File: config.mk
export PLATFORM = ihp-sg13g2
export DESIGN_NAME = equiv_sweep_ctrl
export DESIGN_NICKNAME = d
export VERILOG_FILES = /design/src/rtl/equiv_sweep_ctrl.sv
export SDC_FILE = /design/constraint.sdc
export NUM_CORES = 1
export LEC_CHECK = 0
export ABC_CLOCK_PERIOD_IN_PS = 1900
export BUFFER_PORTS_ARGS = -buffer_cell sg13g2_buf_1
export CAP_MARGIN = 15
export CORE_AREA = 22 22 85 88
export CTS_CLUSTER_SIZE = 6
export DETAILED_ROUTE_END_ITERATION = 10
export DIE_AREA = 0 0 107 110
export GPL_ROUTABILITY_DRIVEN = 0
export HOLD_SLACK_MARGIN = 0.1
export PLACE_DENSITY = 0.69
export SLEW_MARGIN = 0
export SYNTH_ARGS = -nofsm -noshare
export SYNTH_HDL_FRONTEND = slang
export SYNTH_SLANG_ARGS = --single-unit
File: constraint.sdc
create_clock -name clk_i -period 1.9 [get_ports clk_i]
set_input_delay 0.38 -clock clk_i [delete_from_list [all_inputs] [get_ports clk_i]]
set_output_delay 0.38 -clock clk_i [all_outputs]
set_load 0.02 [all_outputs]
File: src/rtl/equiv_sweep_ctrl.sv
// -----------------------------------------------------------------------------
// equiv_sweep_ctrl
//
// Clocked equivalence checker for two single-bit combinational law
// implementations. On start it walks the stimulus vector {z,y,x} through
// 0..7. Each vector is held for HOLD_CYCLES cycles so that both
// implementations can settle. It then compares s_a_i against s_b_i and
// accumulates a mismatch report.
//
// Optional feature macro: EQUIV_STOP_ON_FAIL_EN
//   When this macro is defined, the first mismatch ends the sweep at once.
//   The failing vector stays on x/y/z and in first_fail_o.
//   When it is undefined, all eight vectors are always checked and every
//   mismatch is counted.
//
// Parameters
//   HOLD_CYCLES   cycles each vector is held before its check (legal 1..15)
//
// Ports
//   clk_i         rising-edge clock
//   rst_i         asynchronous, active-high reset
//   start_i       begin a sweep; sampled only while idle
//   s_a_i         result of implementation A for the current {z,y,x}
//   s_b_i         result of implementation B for the current {z,y,x}
//   x_o/y_o/z_o   registered stimulus bits, vector index = {z,y,x}
//   busy_o        high while holding or checking a vector
//   done_o        one-cycle pulse at the end of a sweep
//   pass_o        last completed sweep had zero mismatches
//   fail_cnt_o    mismatch count of the current/last sweep (0..8)
//   fail_seen_o   at least one mismatch in the current/last sweep
//   first_fail_o  vector index of the first mismatch, 0 when none
// -----------------------------------------------------------------------------
module equiv_sweep_ctrl #(
    parameter int unsigned HOLD_CYCLES = 4
) (
    input  logic       clk_i,
    input  logic       rst_i,
    input  logic       start_i,
    input  logic       s_a_i,
    input  logic       s_b_i,
    output logic       x_o,
    output logic       y_o,
    output logic       z_o,
    output logic       busy_o,
    output logic       done_o,
    output logic       pass_o,
    output logic [3:0] fail_cnt_o,
    output logic       fail_seen_o,
    output logic [2:0] first_fail_o
);

    // Terminal value of the hold counter for one vector.
    localparam logic [3:0] HoldLast = 4'(HOLD_CYCLES - 1);

    typedef enum logic [1:0] {
        StIdle,
        StHold,
        StCheck,
        StDone
    } state_e;

    state_e     state_q, state_d;
    logic [2:0] vec_q, vec_d;
    logic [3:0] cnt_q, cnt_d;
    logic [3:0] fail_cnt_q, fail_cnt_d;
    logic       fail_seen_q, fail_seen_d;
    logic [2:0] first_fail_q, first_fail_d;
    logic       pass_q, pass_d;
    logic       mismatch;

    // The inputs are used only in the CHECK cycle. By then they have had
    // HOLD_CYCLES cycles to settle against the registered vector.
    assign mismatch = s_a_i ^ s_b_i;

    always_comb begin
        state_d      = state_q;
        vec_d        = vec_q;
        cnt_d        = cnt_q;
        fail_cnt_d   = fail_cnt_q;
        fail_seen_d  = fail_seen_q;
        first_fail_d = first_fail_q;
        pass_d       = pass_q;

        unique case (state_q)
            StIdle: begin
                if (start_i) begin
                    state_d      = StHold;
                    vec_d        = 3'd0;
                    cnt_d        = 4'd0;
                    fail_cnt_d   = 4'd0;
                    fail_seen_d  = 1'b0;
                    first_fail_d = 3'd0;
                    pass_d       = 1'b0;
                end
            end

            StHold: begin
                if (cnt_q == HoldLast) begin
                    state_d = StCheck;
                end else begin
                    cnt_d = cnt_q + 4'd1;
                end
            end

            StCheck: begin
                // Eight vectors at most, so the 4-bit count cannot wrap.
                if (mismatch) begin
                    fail_cnt_d = fail_cnt_q + 4'd1;
                    if (!fail_seen_q) begin
                        first_fail_d = vec_q;
                        fail_seen_d  = 1'b1;
                    end
                end

`ifdef EQUIV_STOP_ON_FAIL_EN
                if (mismatch) begin
                    state_d = StDone;
                    pass_d  = 1'b0;
                end else if (vec_q == 3'd7) begin
                    state_d = StDone;
                    pass_d  = (fail_cnt_d == 4'd0);
                end else begin
                    state_d = StHold;
                    vec_d   = vec_q + 3'd1;
                    cnt_d   = 4'd0;
                end
`else
                if (vec_q == 3'd7) begin
                    state_d = StDone;
                    // Use the count that includes this final check. Setting
                    // the flag on entry makes pass_o valid alongside done_o.
                    pass_d  = (fail_cnt_d == 4'd0);
                end else begin
                    state_d = StHold;
                    vec_d   = vec_q + 3'd1;
                    cnt_d   = 4'd0;
                end
`endif
            end

            StDone: begin
                state_d = StIdle;
            end

            default: begin
                state_d = StIdle;
            end
        endcase
    end

    always_ff @(posedge clk_i or posedge rst_i) begin
        if (rst_i) begin
            state_q      <= StIdle;
            vec_q        <= 3'd0;
            cnt_q        <= 4'd0;
            fail_cnt_q   <= 4'd0;
            fail_seen_q  <= 1'b0;
            first_fail_q <= 3'd0;
            pass_q       <= 1'b0;
        end else begin
            state_q      <= state_d;
            vec_q        <= vec_d;
            cnt_q        <= cnt_d;
            fail_cnt_q   <= fail_cnt_d;
            fail_seen_q  <= fail_seen_d;
            first_fail_q <= first_fail_d;
            pass_q       <= pass_d;
        end
    end

    // The outputs are decoded straight from the state register, so done_o
    // and busy_o are mutually exclusive by construction.
    assign x_o          = vec_q[0];
    assign y_o          = vec_q[1];
    assign z_o          = vec_q[2];
    assign busy_o       = (state_q == StHold) || (state_q == StCheck);
    assign done_o       = (state_q == StDone);
    assign pass_o       = pass_q;
    assign fail_cnt_o   = fail_cnt_q;
    assign fail_seen_o  = fail_seen_q;
    assign first_fail_o = first_fail_q;

endmodule

==> reports/results.env, run 1 <==
REQUIRED_NS=1.52
P_LEAK_nW=133
YOSYS-TOP-CELLS-AREA='dfrbpq_1 48%, o21ai_1 6.5%, nand2_1 6.0%'
SYNTHESIS.NETS=119
ROUTED_LEN_INST_UM=24.0
CRIT_PATH_SETUP_SLACK_LAYOUT_NS=0.596
HP-CLASS='reg -> reg'
HTREEDEPTH=2
INITIALDRTVIOLATIONCOUNT=62
TIMING_WORST_SLEW_PIN_VALUE_NS=0.250
POST-DP-HPWL_MM=2.59
INSERTION_DELAY_NS=0.19
YOSYSSEQAREASHARE=0.485
CTS_TREE='done'
AVGSYNTHCELLAREA_SQ_UM=16.0
FIRSTDRTPASSITERS=4
TNS_NS=0
CTS_HOLD_REPAIR.BUFFERS=0
WORSTPATHMAXFANOUT=8
FMAX_ACHIEVED_MHz=767
GR-USAGE-ALL-LAYERS=0.0453
ROUTE.ANTENNA.REMAINING_NETS=0
CRIT_TYPE='reg -> out'
POST_SYNTH_INST_COUNT=114
CHIPWIDTH_UM=107
CRITPATHSLOWESTCELL='dfrbpq_1'
REGTOREGSETUPSLACK_NS=0.80
REPORT.FINAL.SETUP_VIOL=0
PLACE.PORT_BUFFERS=18
FINAL_COMMON_CELL='buf_1'
SYNTH_LARGEST_TYPE_AREA_FRACTION=0.485
POSTCTSRESIZEDCELLS=0
ROUTED_WL_MM=3.39
RR_STARTPOINT='state_q[1]'
PERIOD_NEEDED_NS=1.30
CTSROOTBUFFERMASTER='buf_2'
GRT_FIRST_PASS_WIRELENGTH_MM=5.70
TRITONCTS.NUM_BUFFERS=5
VIAS_PER_INST=6.30
FIN_SKEW_NS=0.00403
GRT_SETUP_UNREPAIRED='no'
TIMING.CRITICAL_PATH.MODE_CELL='nand2_1'
FP.COREAREA_SQ_MM=0.00404
MOSTFREQUENTLAYOUTCELLS='24 x buf_1, 18 x dfrbpq_1, 15 x nand2_1'
NUMBER_OF_GLOBAL_ROUTE_VIAS_BEFORE_REPAIR=877
MAPPEDNETLISTAREA_SQ_MM=0.00182
N_ANTENNA_CELL=0
MAX-CAP-VIOLATIONS=0
DIE_AREA_SQ_MM=0.0118
DRIVE_GT1_FRAC=0.0780
NUMBER_OF_ANTENNA_VIOLATIONS_AT_THE_FIRST_CHECK_IN_GLOBAL_ROUTING=0
ARRIVAL_TIME_OF_THE_WORST_SETUP_PATH_NS=0.92
CTS_POST_SETUP_BUFFERS_INSERTED=0
FINAL_HOLD_VIOL_COUNT=0
TIMING.FINAL.CRIT_SHARE=0.686
START_UTIL=0.450
FIN_NETS=146
TIMING.HOLD.WORST_ENDPOINT='first_fail_o[1]'
YS_SEQ_ELEMENTS=18
TIMING.RR.END='cnt_q[2]'
SYNTHDISTINCTLIBCELLS=30
REG2REG_DEPTH=5
SYNTH.YOSYS.WARNINGS=1
SYNTH_LARGEST_AREA_CELL='dfrbpq_1'
WORST_SETUP_TIMING_SLACK_AT_THE_PLACEMENT_STAGE_NS=0.704
POWER-PER-CELL-AREA_mW_PER_MM2=615
CTS.SINK_COUNT=18
CTS.PATH.MAX_BUFFERS=2
WELL_TAP_COUNT=0
DIE_H_UM=110
ROUTE.VIAS.TOTAL=888
IO_PINS=19
CRIT_PATH_MAX_CELL_DELAY_NS=0.24
CLK_PIN_SLEW_NS=0.06
TIMING.MAX_SLEW.REL_SLACK=0.900
GRT_MAX_DEGREE=9
SYNTHTOLAYOUTAREAGROWTH_PCT=9.67
CP-START-KIND='register'
DRV_FANOUT=0
STATUS='completed'
TIMING.CRITICAL_PATH.CELLS='inv_1, nand2_1, nand2_1, buf_1'
MAX-VDD-IR-DROP_V=0.00395
STD_CELL_ROWS=17
DRC=0
REPORT.FINAL.SLEW_VIOL_COUNT=0
TIMING.HOLD.WORST_PATH_DEPTH=2
CRITICAL_PATH.ENDPOINT_TYPE='primary output'
GRT.OVERFLOW.TOTAL=0
HOLD_PATH_STARTPOINT='first_fail_o[1]'
==> state kept, by name, summed over array words and instances, names as in the netlist <==
name          cells
first_fail_o      3
fail_cnt_o        4
fail_seen_o       1
state_q           2
pass_o            1
cnt_q             4
vec_q             3
==> stage by stage <==
stage | instances | total power, mW | instance area [sq um] | util | hold slack (ns)
floorplan | 114 | 1.01 | 1820 | - | 0.307
global placement | 134 | 1.08 | 1940 | 0.480 | 0.285
detailed placement | 134 | 1.10 | 1940 | 0.480 | 0.296
CTS | 141 | 1.24 | 2000 | 0.494 | 0.314
global route | 141 | 1.30 | 2000 | 0.494 | 0.350
finish | 141 | 1.23 | 2000 | 0.494 | 0.316
==> per-layer routing <==
layer	global-route usage	up-vias	wire length, um
Metal5	0	-	0
Metal2	0.118	409	1890
Metal4	0	0	84
Metal3	0.0682	16	1410
Metal1	-	463	-
==> cell usage after synthesis <==
cell type	instances
a21oi_1	5
a22oi_1	5
and2_1	2
and2_2	1
and3_1	1
and4_2	1
buf_1	1
buf_2	1
buf_4	1
buf_8	1
dfrbpq_1	18
inv_1	7
mux2_1	3
nand2_1	15
nand2b_1	6
nand3_1	5
nand3b_1	2
nand4_1	2
nor2_1	8
nor2b_1	2
nor2b_2	1
nor3_1	3
nor3_2	2
nor4_1	2
nor4_2	1
o21ai_1	13
or2_1	1
or4_1	1
xnor2_1	2
xor2_1	1
==> critical path, delay by kind of cell (launching register included) <==
family        cells  cell delay [ns]
simple gates      2             0.19
flops             1             0.24
buf+inv           2             0.30
==> worst max path at each step <==
stage	from	to	slack (ns)	cells after the start
CTS	state_q[1]	busy_o	0.57	4
global route	state_q[1]	busy_o	0.49	4
finish	state_q[1]	busy_o	0.60	4
global placement	s_a_i	fail_cnt_o[3]	0.76	5
detailed placement	s_a_i	fail_cnt_o[3]	0.70	5
floorplan	s_b_i	fail_cnt_o[3]	0.88	4
==> power by group <==
group	internal, mW	switching, mW	total, mW
Sequential	0.638	0.0710	0.709
Combinational	0.162	0.217	0.379
Clock	0.0554	0.0828	0.138
==> cell families (layout without fill, tap and decap cells) <==
group                  after synthesis  after routing  synth area share
AND/OR/NAND/NOR                     56             56             0.291
flip-flops                          18             18             0.485
AO/OA/AOI/OAI                       23             23             0.120
multiplexers                         3              3            0.0299
buffers and inverters               11             38            0.0509
XOR/XNOR                             3              3            0.0239
==> final cells by class <==
class / instances / area, sq um
repair buffers: 24 / 174
clock inverters: 2 / 10.9
fillers: 250 / 2040
flip-flops and latches: 18 / 882
multi-input cells: 85 / 846
clock buffers: 5 / 45.4
inverters: 7 / 38.1
Note: power is estimated with default switching activity, not from simulation.
==> run 2: changes to the inputs <==
ABC_CLOCK_PERIOD_IN_PS = 1130   (was 1900)
PLACE_DENSITY = 0.72   (was 0.69)
clock period = 1.13 ns   (was 1.9 ns; I/O delays follow)
==> run 2 against run 1 <==
Compared with the run above:
- die area did not move
- wire length rose by 3.1%
- power rose by 72%
- clock skew fell by 0.0018 ns
- core utilization rose by 0.85 points
- clock power rose by 74%
- final cell count rose by 2.1%
- combinational power rose by 81%
- register-to-register slack got worse by 0.71 ns
- critical endpoint unchanged
==> reports/results.env, run 2 (synthesized netlist as in run 1, its figures left out) <==
STATUS='completed'
REQUIRED_NS=0.90  # -0.62 ns
SYNTHTOLAYOUTAREAGROWTH_PCT=11.6
NUMBER_OF_GLOBAL_ROUTE_VIAS_BEFORE_REPAIR=933  # +6.4%
HP-CLASS='in -> async'
IO_PINS=19  # unchanged
NUMBER_OF_ANTENNA_VIOLATIONS_AT_THE_FIRST_CHECK_IN_GLOBAL_ROUTING=0  # unchanged
FIN_SKEW_NS=0.00223  # -0.00179 ns
DIE_AREA_SQ_MM=0.0118  # unchanged
TIMING.CRITICAL_PATH.CELLS='buf_2, nand2b_2, nand2_1, buf_2'
STD_CELL_ROWS=17  # unchanged
CLK_PIN_SLEW_NS=0.06  # about the same
VIAS_PER_INST=6.04  # -4.1%
ROUTED_WL_MM=3.49  # +3.1%
FMAX_ACHIEVED_MHz=955
ROUTED_LEN_INST_UM=24.2  # +0.93%
CRIT_TYPE='reg -> out'
GRT_FIRST_PASS_WIRELENGTH_MM=5.75  # +0.88%
INITIALDRTVIOLATIONCOUNT=82  # +32%
FIRSTDRTPASSITERS=4  # unchanged
CTSROOTBUFFERMASTER='buf_2'
START_UTIL=0.450  # unchanged
REPORT.FINAL.SLEW_VIOL_COUNT=0  # unchanged
POWER-PER-CELL-AREA_mW_PER_MM2=1040  # +69%
TRITONCTS.NUM_BUFFERS=5  # unchanged
CP-START-KIND='register'
RR_STARTPOINT='state_q[1]'
GRT_SETUP_UNREPAIRED='no'
GRT.OVERFLOW.TOTAL=0  # unchanged
DRV_FANOUT=0  # unchanged
TIMING.CRITICAL_PATH.BUF_INV=2  # unchanged
CTS_TREE='done'
GR-USAGE-ALL-LAYERS=0.0457  # +0.000449
GRT_MAX_DEGREE=9  # unchanged
REPORT.FINAL.SETUP_VIOL=0  # unchanged
ROUTE.VIAS.TOTAL=870  # -2.0%
N_ANTENNA_CELL=0  # unchanged
PLACE.PORT_BUFFERS=18  # unchanged
CTS.PATH.MAX_BUFFERS=2  # unchanged
INSERTION_DELAY_NS=0.19  # about the same
FIN_NETS=149  # +2.1%
DRIVE_GT1_FRAC=0.111  # +0.0331
MAX-CAP-VIOLATIONS=0  # unchanged
REG2REG_DEPTH=4  # -1
ARRIVAL_TIME_OF_THE_WORST_SETUP_PATH_NS=0.82  # -0.10 ns
MAX-VDD-IR-DROP_V=0.00608  # +54%
FINISH.CELL_COUNT_WITHOUT_FILLERS=144  # +2.1%
DIE_H_UM=110  # unchanged
CHIPWIDTH_UM=107  # unchanged
WELL_TAP_COUNT=0  # unchanged
HTREEDEPTH=2  # unchanged
CRITPATHSLOWESTCELL='dfrbpq_2'
TIMING.CRITICAL_PATH.MODE_CELL='buf_2'
TNS_NS=0  # unchanged
P_LEAK_nW=132  # -0.99%
MOSTFREQUENTLAYOUTCELLS='24 x buf_1, 17 x dfrbpq_1, 15 x nand2_1'
FINAL_HOLD_VIOL_COUNT=0  # unchanged
DRC=0  # unchanged
ROUTE.ANTENNA.REMAINING_NETS=0  # unchanged
POST-DP-HPWL_MM=2.71  # +4.4%
CRITPATHTOPFAMILY='flip-flops'
WORSTPATHMAXFANOUT=6  # -2
PERIOD_NEEDED_NS=1.05
CTS.SINK_COUNT=18  # unchanged
TIMING_WORST_SLEW_PIN_VALUE_NS=0.238  # -0.0118 ns
TIMING.RR.END='cnt_q[2]'
CRITICAL_PATH.ENDPOINT_TYPE='primary output'
REGTOREGSETUPSLACK_NS=0.09  # -0.71 ns
FINAL_COMMON_CELL='buf_1'
CRIT_PATH_MAX_CELL_DELAY_NS=0.23  # about the same
POST-PLACE-CELLS=137  # +2.2%
TIMING.FINAL.CRIT_SHARE=0.926
FP.COREAREA_SQ_MM=0.00404  # unchanged
TIMING.MAX_SLEW.REL_SLACK=0.905  # +0.00471
==> run 2: cell count changes in the layout (fill, tap and decap cells not counted), sizes merged <==
cell and change:
buf +3
==> run 2: worst max-delay path by stage <==
stage | from | end | cells past startpoint
after floorplan | vec_q[1] | cnt_q[2] | 4
after global placement | s_a_i | pass_o | 5
after detailed placement | s_a_i | pass_o | 5
after CTS | state_q[0] | busy_o | 4
after global routing | state_q[0] | busy_o | 4
final | state_q[0] | busy_o | 4
==> run 2: where the power goes <==
group,switching [mW],internal (mW),total [mW]
Sequential,0.108,1.08,1.18
Clock,0.146,0.0933,0.240
Combinational,0.386,0.298,0.685
==> run 2: metrics by stage <==
stage | util | hold slack [ns] | instance area, sq um | worst slack (ns) | total power [mW]
finish | 0.502 | 0.275 | 2030 | 0.0833 | 2.11
global route | 0.502 | 0.270 | 2030 | 0.00272 | 2.24
CTS | 0.500 | 0.275 | 2020 | 0.00297 | 2.11
detailed placement | 0.485 | 0.295 | 1960 | 0.100 | 1.86
global placement | 0.485 | 0.286 | 1960 | 0.142 | 1.83
floorplan | - | 0.307 | 1820 | 0.176 | 1.71
==> run 2: what timing repair did <==
action	CTS	global route
hold endpoints to repair	0	0
endpoints found under the setup margin	1	1
hold buffers	0	0
setup buffers	0	0
resized for setup	2	3
cloned	0	0
==> run 2: final cells by class <==
class                   instances  area [sq um]
fillers                       247          2010
flip-flops and latches         18           884
multi-input cells              85           851
repair buffers                 27           201
clock buffers                   5          45.4
inverters                       7          38.1
clock inverters                 2          10.9
==> run 2: per-layer routing <==
layer   wire length, um  vias to the layer above  track usage  share of wire
Metal4              115                        0      0.00163          0.033
Metal3             1390                       24       0.0656           0.40
Metal5                0                        -            0              0
Metal2             1980                      378        0.122           0.57
Metal1                -                      468            -              -
